===== src/rtl/udma_i2c_arb_pkg.sv =====
// rtl/udma_i2c_arb_pkg.sv - shared types for the uDMA I2C command arbiter
package udma_i2c_arb_pkg;

  typedef enum logic [2:0] {
    ARB_IDLE,
    ARB_STREAM,
    ARB_FLUSH,
    ARB_WAIT,
    ARB_RESP
  } arb_state_e;

  typedef enum logic [1:0] {
    STAT_OK   = 2'b00,
    STAT_NACK = 2'b01,
    STAT_ERR  = 2'b10,
    STAT_TMO  = 2'b11
  } arb_status_e;

  // Wraps an index that may overshoot by at most one full lap.
  function automatic int rr_wrap(input int idx, input int n);
    return (idx >= n) ? idx - n : idx;
  endfunction

endpackage


===== src/rtl/udma_i2c_rr_arb.sv =====
// rtl/udma_i2c_rr_arb.sv - round-robin picker: first request at or after ptr_i
module udma_i2c_rr_arb
  import udma_i2c_arb_pkg::*;
#(
  parameter int N  = 4,
  parameter int IW = (N > 1) ? $clog2(N) : 1
) (
  input  logic [N-1:0]  req_i,
  input  logic [IW-1:0] ptr_i,
  output logic [N-1:0]  gnt_o,
  output logic [IW-1:0] idx_o,
  output logic          any_o
);

  always_comb begin
    int          jj;
    logic [IW-1:0] j;
    jj    = 0;
    j     = '0;
    gnt_o = '0;
    idx_o = '0;
    any_o = 1'b0;
    for (int k = 0; k < N; k++) begin
      jj = rr_wrap(int'(ptr_i) + k, N);
      j  = IW'(jj);
      if (!any_o && req_i[j]) begin
        any_o    = 1'b1;
        gnt_o[j] = 1'b1;
        idx_o    = j;
      end
    end
  end

endmodule


===== src/rtl/udma_i2c_cmd_arb.sv =====
// rtl/udma_i2c_cmd_arb.sv - transaction-level round-robin arbiter for the I2C command stream
module udma_i2c_cmd_arb
  import udma_i2c_arb_pkg::*;
#(
  parameter int N_REQ = 4,
  parameter int CMD_W = 32,
  parameter int TMO_W = 16
) (
  input  logic                   sys_clk_i,
  input  logic                   rstn_i,
  input  logic [N_REQ-1:0]       req_valid_i,
  input  logic [N_REQ-1:0]       req_last_i,
  input  logic [N_REQ*CMD_W-1:0] req_data_i,
  output logic [N_REQ-1:0]       req_ready_o,
  output logic                   cmd_valid_o,
  output logic [CMD_W-1:0]       cmd_data_o,
  input  logic                   cmd_ready_i,
  input  logic                   eot_i,
  input  logic                   nack_i,
  input  logic                   err_i,
  input  logic [TMO_W-1:0]       cfg_timeout_i,
  output logic [N_REQ-1:0]       grant_o,
  output logic [N_REQ-1:0]       rsp_valid_o,
  output logic [1:0]             rsp_status_o,
  output logic                   busy_o
);

  localparam int IW = (N_REQ > 1) ? $clog2(N_REQ) : 1;

  arb_state_e       state_q;
  arb_status_e      status_q;
  logic [N_REQ-1:0] grant_q;
  logic [IW-1:0]    ptr_q;
  logic [TMO_W-1:0] cnt_q, cnt_d;

  logic [N_REQ-1:0] pick_gnt;
  logic [IW-1:0]    pick_idx;
  logic             pick_any;
  logic             own_valid, own_last, hs_last, flush_last, abort;
  logic [CMD_W-1:0] own_data;
  arb_status_e      abort_status;

  udma_i2c_rr_arb #(.N(N_REQ), .IW(IW)) u_rr (
    .req_i (req_valid_i),
    .ptr_i (ptr_q),
    .gnt_o (pick_gnt),
    .idx_o (pick_idx),
    .any_o (pick_any)
  );

  always_comb begin
    own_data = '0;
    for (int i = 0; i < N_REQ; i++) begin
      if (grant_q[i]) own_data = own_data | req_data_i[i*CMD_W +: CMD_W];
    end
  end

  assign own_valid    = |(req_valid_i & grant_q);
  assign own_last     = |(req_last_i & grant_q);
  assign hs_last      = (state_q == ARB_STREAM) && own_valid && own_last && cmd_ready_i;
  assign flush_last   = (state_q == ARB_FLUSH) && own_valid && own_last;
  assign abort        = err_i || nack_i;
  assign abort_status = err_i ? STAT_ERR : STAT_NACK;
  // Saturating: counts WAIT cycles including the current one.
  assign cnt_d        = (cnt_q == '1) ? cnt_q : cnt_q + 1'b1;

  assign cmd_valid_o  = (state_q == ARB_STREAM) && own_valid;
  assign cmd_data_o   = (state_q == ARB_STREAM) ? own_data : '0;
  assign grant_o      = grant_q;
  assign rsp_valid_o  = (state_q == ARB_RESP) ? grant_q : '0;
  assign rsp_status_o = (state_q == ARB_RESP) ? status_q : STAT_OK;
  assign busy_o       = (state_q != ARB_IDLE);

  always_comb begin
    req_ready_o = '0;
    case (state_q)
      ARB_STREAM: req_ready_o = grant_q & {N_REQ{cmd_ready_i}};
      ARB_FLUSH:  req_ready_o = grant_q;
      default:    req_ready_o = '0;
    endcase
  end

  always_ff @(posedge sys_clk_i or negedge rstn_i) begin
    if (!rstn_i) begin
      state_q  <= ARB_IDLE;
      status_q <= STAT_OK;
      grant_q  <= '0;
      ptr_q    <= '0;
      cnt_q    <= '0;
    end else begin
      case (state_q)
        ARB_IDLE: begin
          if (pick_any) begin
            grant_q  <= pick_gnt;
            ptr_q    <= IW'(rr_wrap(int'(pick_idx) + 1, N_REQ));
            status_q <= STAT_OK;
            state_q  <= ARB_STREAM;
          end
        end
        ARB_STREAM: begin
          if (abort) begin
            status_q <= abort_status;
            state_q  <= hs_last ? ARB_RESP : ARB_FLUSH;
          end else if (hs_last) begin
            cnt_q   <= '0;
            state_q <= ARB_WAIT;
          end
        end
        // Status pulses here are ignored so the first recorded status is kept.
        ARB_FLUSH: begin
          if (flush_last) state_q <= ARB_RESP;
        end
        ARB_WAIT: begin
          cnt_q <= cnt_d;
          if (abort) begin
            status_q <= abort_status;
            state_q  <= ARB_RESP;
          end else if (eot_i) begin
            status_q <= STAT_OK;
            state_q  <= ARB_RESP;
          end else if ((cfg_timeout_i != '0) && (cnt_d == cfg_timeout_i)) begin
            status_q <= STAT_TMO;
            state_q  <= ARB_RESP;
          end
        end
        ARB_RESP: begin
          grant_q <= '0;
          state_q <= ARB_IDLE;
        end
        default: state_q <= ARB_IDLE;
      endcase
    end
  end

endmodule

===== config.mk =====
export PLATFORM = asap7
export DESIGN_NAME = udma_i2c_cmd_arb
export DESIGN_NICKNAME = d
export VERILOG_FILES = /design/src/rtl/udma_i2c_arb_pkg.sv /design/src/rtl/udma_i2c_rr_arb.sv /design/src/rtl/udma_i2c_cmd_arb.sv
export SDC_FILE = /design/constraint.sdc
export NUM_CORES = 1
export LEC_CHECK = 0
export BUFFER_PORTS_ARGS = -buffer_cell BUFx2_ASAP7_75t_R
export CAP_MARGIN = 5
export CORE_ASPECT_RATIO = 1.2
export CORE_MARGIN = 3
export CORE_UTILIZATION = 44
export CORNER = TC
export CTS_CLUSTER_DIAMETER = 30
export DETAILED_ROUTE_END_ITERATION = 8
export GPL_TIMING_DRIVEN = 0
export PLACE_DENSITY_LB_ADDON = 0.3
export SYNTH_ARGS = -nofsm -noshare
export SYNTH_HDL_FRONTEND = slang
export SYNTH_HIERARCHICAL = 1
export SYNTH_MINIMUM_KEEP_SIZE = 0
export SYNTH_SLANG_ARGS = --single-unit

===== constraint.sdc =====
# times in ps, capacitances in fF
create_clock -name sys_clk_i -period 390 [get_ports sys_clk_i]
set_input_delay 78 -clock sys_clk_i [delete_from_list [all_inputs] [get_ports sys_clk_i]]
set_output_delay 78 -clock sys_clk_i [all_outputs]
set_load 5 [all_outputs]

Yosys cells after proc, flatten, opt, wreduce, memory -nomap -nowiden --
Index checks and enable logic that the tools add are counted. Widths: inputs -> output; s select.
Operators by class: add/subtract/negate cells 10, $lt $le $gt $ge 13, equality and inequality tests 13, mux-type cells 63, bitwise operators 9, reduce and logical (&&, ||, !) cells 30
Operators with widths (count):
- $mux 32 | 5
- $or 32x32->32 | 3
- $mux 16 | 3
- $mux 2 | 16
- $pmux 16 s2 | 1
- $mux 3 | 8
- $mux 4 | 6
- $add 16x1->16 const B | 1
- $eq 16x16->1 | 1
- $eq 16x16->1 const B | 1
- $pmux 4 s2 | 2
- $reduce_bool 16->1 | 1
- $logic_and 1x1->1 | 13
- $and 4x4->4 | 3
- $ge 3x3->1 const B | 4
- $lt 2x3->1 const B | 4
- $mux 1 | 12
- $or 4x4->4 | 3
- $pmux 3 s4 | 1
- $ne 2x2->1 const B | 5
- $sub 2x1->2 const B | 5
- $bmux 1 s2 | 4
- $demux 1 s2 | 4
- $ge 2x1->1 const B | 4
- 18 further kinds | 28
Storage, ports and cells: register bits 27, input bits 158, output and inout bits 48, word-level logic and storage cells 143

Depth between registers and ports, before layout --
Gate-level depths: netlist of the first run.
depth after elaboration 17, gate-level depth with buffers 11, depth with buffers taken out 8

Hierarchy --
The synthesis of the first run kept the hierarchy.
Modules (own cells, without submodules):
- udma_i2c_cmd_arb | times used 1, cells each 397, area an instance 48.318 µm², sequential area each 10.235 µm²
- udma_i2c_rr_arb | times used 1, cells each 32, area an instance 2.974 µm², sequential area each 0.000 µm²

Least setup slack after synthesis of the first run --
OpenSTA, ideal clock, no wires.
path kind flip-flop to flip-flop, start reg cnt_q[2], end reg state_q[0], library setup time 18.9 ps, arrival time 383.3 ps, slack -12.2 ps, stages on the path, launching flop included 10, buffers on the path 1, period minus slack after synthesis 402.2 ps, cells stage by stage DFFASRHQNx1 -> OR5x1 -> BUFx3 -> OR3x1 -> AO22x1 -> XOR2x2 -> AND4x1 -> AND5x2 -> OA211x2 -> AO21x2
Between the ends: cells in the longest elaborated chain, start to end 6, elaborated cells between the ends (all ways) 7, classes of those cells 1 x add/sub; 3 x eq/ne; 1 x mux; 2 x reduce/logical
Ends and longest elaborated chain:
- start: declaration | RTL line udma_i2c_cmd_arb.sv:34 | logic [TMO_W-1:0] cnt_q, cnt_d;
- start signal: assignment | RTL line udma_i2c_cmd_arb.sv:114 | cnt_q <= cnt_d;
- $add 16x1->16 or $eq 16x16->1 (tied branches) | RTL line udma_i2c_cmd_arb.sv:65 | assign cnt_d = (cnt_q == '1) ? cnt_q : cnt_q + 1'b1;
- $mux 16 * | RTL line udma_i2c_cmd_arb.sv:65
- $eq 16x16->1 * | RTL line udma_i2c_cmd_arb.sv:121 | end else if ((cfg_timeout_i != '0) && (cnt_d == cfg_timeout_i)) begin
- $logic_and 1x1->1 * | RTL line udma_i2c_cmd_arb.sv:121
- $ne 4x4->1 (no line) *
- $reduce_and 4->1 (no line) *
- end signal: assignment | RTL line udma_i2c_cmd_arb.sv:103 | state_q <= hs_last ? ARB_RESP : ARB_FLUSH;
- end: declaration | RTL line udma_i2c_cmd_arb.sv:30 | arb_state_e state_q;
Every way passes the cells marked *; elsewhere a longest branch is shown, timed or not. A chain may end at the register's enable or synchronous reset.

Worst setup path after layout of the first run --
start reg cnt_q[1], end reg state_q[0]
Same word-level chain as after synthesis.

==> summary.md, run 1 <==
| Metric | Value |
|---|---|
| Fraction of layout cells with a size suffix above 1 | 52.6% |
| Final core occ | 65.2% |
| Synthesized flop and latch total | 27 |
| Port Buffer Count | 205 |
| Ant diodes | 0 |
| Worst Path Max Fanout | 7 |
| Critical R2R Capture | state_q[0]$_DFFE_PN0P_ |
| Sequential element share of the synthesized area | 20.0% |
| Via density per instance | 7.46 |
| Mapped Area | 51.3 um^2 |
| TritonCTS Buffers | 3 |
| Crit path DAT | 443 ps |
| Fin crit period | 395 ps |
| FP Rows | 42 |
| Synth Flop Type | DFFASRHQNx1 |
| Combinational Power Share | 31.8% |
| TritonRoute pass-1 iters | 4 |
| Final Cell Area | 72.7 um^2 |
| Final Hold Viols | 0 |
| Placed cell area | 69.8 um^2 |
| Wire length on M4 | 496 um |
| Tot Pwr | 143 uW |
| Commonest cells post-synth | AO22x1 (70), OA21x2 (39), INVx1 (35) |
| DRT antenna net count | 0 |
| I/O pin cnt | 206 |
| Violated checks | negative setup slack |
| Most frequent cell after synthesis | AO22x1 |
| Rel. slew slack | 58.6% |
| Setup crit end kind | flop |
| GRT overflow | 0 |
| Root buffer cell | BUFx4 |
| Final worst slack | -5.32 ps |
| Status | complete, but fails checks |
| Share of the synthesized area in the top cell type | 20.0% |
| YS warnings | 33 |
| RSZ-0062 raised after global routing | yes |
| Synth area leader | DFFASRHQNx1 |
| Hold slack | 30.3 ps |
| Post-DP HPWL | 1880 um |
| Gate Count Post-Synth | 429 |
| Top cells by area, synth | DFFASRHQNx1 (20%), AO22x1 (18%), OA21x2 (7.8%) |
| Final GP Congestion | 0.583 |
| Die W | 15.9 um |
| Post-route DRC | 0 |
| Period utilization | 101% |
| Wire length on M2 | 637 um |
| TritonCTS clock tree | built |
| Max_cap viols | 0 |
| Syn Area/Cell | 0.120 um^2 |
| First-pass GRT wire length | 3090 um |
| Layout Skew | 6.17 ps |
| Critical Path Start Type | flop |
| Initial Util | 46.0% |
| Worst hold path class | input port to async pin |
| GRT Overall Usage | 8.65% |
| Clock share of power | 31.7% |
| Syn-to-layout area delta | 41.7% |
| Top Layer Used | M5 |
| Part of the power in registers | 36.5% |
| RR Startpoint | cnt_q[1]$_DFFE_PN0P_ |
| Async S/R FF share, synth | 100% |
| NetSw | 47.2 uW |
| Peak Freq | 2530 MHz |
| Setup violations, final | 4 |
| Worst-path clk slew | 34 ps |
| Via count | 5748 |
| Library cells used by synthesis | 38 |
| Slew Viols, Final | 0 |
| Largest net degree at the start of global routing | 28 |
| Setup_tns | -16.1 ps |
| # nets final | 845 |
| Switching share of power | 33.0% |
| Clock Latency Late Sink | 59 ps |
| Reg2Reg Depth | 10 |
| Internal Pwr Total | 95.5 uW |
| Layout fillers | 633 |
| DR WL/cell | 2.84 um |
| Power Density | 1960 mW/mm^2 |
| CP Class | flop to flop |
| Worst-margin pin slew | 132 ps |
| Worst vdd ir | 1.48 mV |
| Post-Route WL | 2190 um |
| Clock Sinks | 27 |
| Iteration-0 DRC Markers | 132 |
| M3 wire len | 933 um |
| CTS H-tree depth | 1 |
| Core Footprint | 111 um^2 |
| Static Leak | 72.4 nW |
| Die Ht | 17.8 um |
| Die area | 283 um^2 |
| Register-to-register setup slack | -5 ps |
| CP required | 438 ps |
| Vias in the first global route | 5065 |
| CTS max path bufs | 2 |
[cell families after synthesis]
group | count (synthesis) | synth area share, %
flip-flops | 27 | 20.0
XOR/XNOR | 11 | 3.47
AND/OR/NAND/NOR | 116 | 21.4
buffers and inverters | 71 | 8.87
other | 1 | 0.0853
AO/OA/AOI/OAI | 203 | 46.2
[area by class of cell]
| class | count | area (um^2) | share of cell area [%] |
|---|---|---|---|
| Multi-Input combinational cell | 330 | 36.6 | 50.4 |
| Timing Repair Buffer | 227 | 16.9 | 23.3 |
| Sequential cell | 27 | 10.2 | 14.1 |
| Buffer | 34 | 3.12 | 4.29 |
| Tap cell | 84 | 2.45 | 3.37 |
| Inverter | 37 | 1.72 | 2.37 |
| Tie cell | 27 | 1.18 | 1.62 |
| Clock buffer | 3 | 0.306 | 0.421 |
| Clock inverter | 1 | 0.117 | 0.160 |
[registers in the layout (all words and copies together), names as in the netlist]
name	count
status_q	2
cnt_q	16
grant_o	4
ptr_q	2
state_q	3
[routing by layer]
layer	track usage, %	vias up
M3	16.2	534
M7	0	-
M5	2.71	0
M4	7.26	93
M2	16.5	3005
M1	-	2116
M6	0	0
[stage by stage]
step,std cells,setup WS [ps]
6_report,770,-5.32
5_1_grt,770,-15.2
4_1_cts,765,-12.8
3_5_place_dp,744,-17.6
3_3_place_gp,744,-15.0
2_1_floorplan,455,0.0138
[critical path, cell delays in order, from the launching register on]
cell         delay (ps)
DFFASRHQNx1          66
BUFx6f               23
OR4x1                47
BUFx6f               27
OR3x1                34
OA211x2              34
OR4x1                36
AOI221x1             18
AND5x2               48
OA211x2              32
AO21x2               16
[power groups by stage]
stage	registers (mW)	logic (mW)	clock network, mW
2_1_floorplan	0.0540	0.0134	0
3_3_place_gp	0.0540	0.0441	0
3_5_place_dp	0.0540	0.0449	0
4_1_cts	0.0521	0.0451	0.0449
5_1_grt	0.0520	0.0474	0.0475
6_report	0.0520	0.0454	0.0453
[layout by cell type, fill, tap and decap left out, drive strengths merged, types with 10 or more instances in the layout]
| master | synthesis | layout |
|---|---|---|
| AND2 | 11 | 11 |
| AND3 | 21 | 21 |
| AO21 | 35 | 35 |
| AO22 | 70 | 70 |
| AO32 | 10 | 10 |
| BUF | 34 | 264 |
| DFFASRHQN | 27 | 27 |
| INV | 37 | 38 |
| NAND2 | 17 | 17 |
| NOR2 | 14 | 14 |
| OA21 | 39 | 39 |
| OA211 | 15 | 15 |
| OAI21 | 15 | 15 |
| OR3 | 24 | 24 |
| OR4 | 10 | 10 |
| TIEHI | 1 | 27 |
[repair_timing]
action / 4_1_cts / 5_1_grt
setup endpoints to repair: 38 / 35
hold buffers: 0 / 0
setup buffers: 17 / 5
cloned: 0 / 0
pin swaps: 10 / 5
gates resized for setup: 10 / 5
[how the worst max path moves through the flow]
stage | startpoint | to | slack (ps) | depth (start not counted)
3_5_place_dp | cnt_q[8]$_DFFE_PN0P_ | status_q[0]$_DFFE_PN0P_ | -18 | 8
3_3_place_gp | cnt_q[8]$_DFFE_PN0P_ | status_q[1]$_DFFE_PN0P_ | -15 | 8
4_1_cts | cnt_q[0]$_DFFE_PN0P_ | state_q[0]$_DFFE_PN0P_ | -13 | 10
2_1_floorplan | cnt_q[2]$_DFFE_PN0P_ | state_q[0]$_DFFE_PN0P_ | 0.01 | 9
6_report | cnt_q[1]$_DFFE_PN0P_ | state_q[0]$_DFFE_PN0P_ | -5 | 10
5_1_grt | cnt_q[1]$_DFFE_PN0P_ | state_q[0]$_DFFE_PN0P_ | -15 | 10
(Power assumes the default switching activity.)
==> run 2, diff against run 1 <==
- CORE_UTILIZATION: 44 -> 48
- clock period: 390 -> 400 ps (I/O delays scaled with it)
==> summary.md, run 2 (synthesis results as in run 1) <==
| Metric | Value |
|---|---|
| Hold slack | 35.4 ps (was 30.3 ps) |
| Placed cell area | 69.8 um^2 (about the same) |
| Status | complete, no violations (was complete, but fails checks) |
| Die W | 15.4 um (was 15.9 um) |
| Cts-stage hold buffer count | 0 (unchanged) |
| Final Cell Area | 72.6 um^2 (was 72.7 um^2) |
| Largest net degree at the start of global routing | 28 (unchanged) |
| Fin crit period | 399 ps (was 395 ps) |
| Slowest-stage cell, CP | DFFASRHQNx1 (unchanged) |
| I/O pin cnt | 206 (unchanged) |
| Static Leak | 72.0 nW (was 72.4 nW) |
| Critical Path Start Type | flop (unchanged) |
| GRT Overall Usage | 9.06% (was 8.65%) |
| Setup_tns | 0 ps (was -16.1 ps) |
| Rel. slew slack | 60.4% (was 58.6%) |
| CP delay by family, top | simple AND/OR/NAND/NOR gates (unchanged) |
| CP Class | flop to flop (unchanged) |
| Most common cell after layout, fill and taps aside | BUFx2 (unchanged) |
| Crit path DAT | 441 ps (was 443 ps) |
| CP required | 443 ps (was 438 ps) |
| Clock Sinks | 27 (unchanged) |
| GRT overflow | 0 (unchanged) |
| Post-DP HPWL | 1840 um (was 1880 um) |
| CTS H-tree depth | 1 (unchanged) |
| Post-route DRC | 0 (unchanged) |
| FP Rows | 41 (was 42) |
| Worst Path Max Fanout | 7 (unchanged) |
| Layout Skew | 4.53 ps (was 6.17 ps) |
| Cell mode on critical path | BUFx6f |
| Worst vdd ir | 1.38 mV (was 1.48 mV) |
| Syn-to-layout area delta | 41.5% (was 41.7%) |
| Slew Viols, Final | 0 (unchanged) |
| Fraction of layout cells with a size suffix above 1 | 52.7% (was 52.6%) |
| First-pass GRT wire length | 3090 um (about the same) |
| TritonCTS clock tree | built (unchanged) |
| CP bufs+invs | 2 (unchanged) |
| Setup crit end kind | flop (unchanged) |
| Worst-path clk slew | 30 ps (was 34 ps) |
| TritonCTS Buffers | 3 (unchanged) |
| Via density per instance | 7.43 (was 7.46) |
| Port Buffer Count | 205 (unchanged) |
| Ant diodes | 0 (unchanged) |
| Cells along the critical path | BUFx6f, OR5x1, BUFx6f, OR3x1, AO22x2, XOR2x2, AND4x1, AND5x2, OA211x2, AO21x2 (was BUFx6f, OR4x1, BUFx6f, OR3x1, OA211x2, OR4x1, AOI221x1, AND5x2, OA211x2, AO21x2) |
| Die Ht | 17.3 um (was 17.8 um) |
| Via count | 5695 (was 5748) |
| Worst-margin pin slew | 127 ps (was 132 ps) |
| Tot Pwr | 137 uW (was 143 uW) |
| TritonRoute pass-1 iters | 4 (unchanged) |
| # nets final | 844 (was 845) |
| Final GP Congestion | 0.547 (was 0.583) |
| Peak Freq | 2510 MHz (was 2530 MHz) |
| Largest Register | cnt_q (unchanged) |
| Initial Util | 49.3% (was 46.0%) |
| Layout fillers | 598 (was 633) |
| Root buffer cell | BUFx4 (unchanged) |
| Most frequent cells in the layout | BUFx2 (226), AO22x1 (69), OA21x2 (39), INVx1 (34), AO21x1 (34) (was BUFx2 (225), AO22x1 (69), OA21x2 (39), INVx1 (34), AO21x1 (34)) |
| Number of flip-flops under the largest register name | 16 (unchanged) |
| Max incr delay on CP | 65 ps (was 66 ps) |
| Die area | 267 um^2 (was 283 um^2) |
| Core Footprint | 104 um^2 (was 111 um^2) |
| DRT antenna net count | 0 (unchanged) |
| RSZ-0062 raised after global routing | yes (unchanged) |
| Final Hold Viols | 0 (unchanged) |
| Max_cap viols | 0 (unchanged) |
| Post-place setup slack | -15.5 ps (was -17.6 ps) |
| Worst hold path class | input port to async pin (unchanged) |
| Post-Route WL | 2140 um (was 2190 um) |
| Period utilization | 99.6% (was 101%) |
| Setup violations, final | 0 (was 4) |
| DR WL/cell | 2.78 um (was 2.84 um) |
| Vias in the first global route | 5108 (was 5065) |
| Final worst slack | 1.50 ps (was -5.32 ps) |
| Power Density | 1880 mW/mm^2 (was 1960 mW/mm^2) |
| CTS max path bufs | 2 (unchanged) |
| Clock Latency Late Sink | 57 ps (was 59 ps) |
| Iteration-0 DRC Markers | 157 (was 132) |
## run 2: final timing paths
kind / endpoint / slack (ps) / cells past startpoint / start
worst min register to register: ptr_q[0]$_DFFE_PN0P_ / 57 / 1 / ptr_q[0]$_DFFE_PN0P_
worst min-delay path: cnt_q[3]$_DFFE_PN0P_ / 35 / 1 / rstn_i
worst max-delay path: state_q[0]$_DFFE_PN0P_ / 1 / 10 / cnt_q[1]$_DFFE_PN0P_
max in group asynchronous: status_q[0]$_DFFE_PN0P_ / 332 / 1 / rstn_i
min in group sys_clk_i: ptr_q[0]$_DFFE_PN0P_ / 57 / 1 / ptr_q[0]$_DFFE_PN0P_
worst max register to register: state_q[0]$_DFFE_PN0P_ / 1 / 10 / cnt_q[1]$_DFFE_PN0P_
## run 2: metrics by stage
step	cells	util, %
finish	767	69.8
global route	767	69.8
CTS	758	68.6
detailed placement	742	67.1
global placement	742	67.1
floorplan	455	-
## run 2: repair_timing
item / CTS / global route
resized for setup: 5 / 8
hold endpoints to repair: 0 / 0
pin swaps: 4 / 4
setup buffers: 12 / 9
setup endpoints to repair: 38 / 34
## run 2: cell type report
type                            count  area, um^2  share of cell area [%]
Multi-Input combinational cell    330        36.8                    50.7
Timing Repair Buffer              226        16.9                    23.2
Sequential cell                    27        10.2                    14.1
Buffer                             34        3.02                    4.16
Tap cell                           82        2.39                    3.30
Inverter                           37        1.72                    2.37
Tie cell                           27        1.18                    1.63
Clock buffer                        3       0.306                   0.422
Clock inverter                      1      0.0875                   0.121
## run 2: power breakdown
part | internal (mW) | total (mW) | switching, mW
sequential | 0.0508 | 0.0508 | 0
combinational | 0.0267 | 0.0439 | 0.0171
clock | 0.0150 | 0.0418 | 0.0268
## run 2: metal layers
metal / part of all wire (%) / vias up / global-route usage, % / wire length, um
M3: 41 / 506 / 16.4 / 878
M5: 6.4 / 0 / 3.33 / 136
M1: - / 2113 / - / -
M6: 0 / 0 / 0 / 0
M2: 31 / 2998 / 17.2 / 658
M4: 22 / 78 / 7.88 / 463
M7: 0 / - / 0 / 0
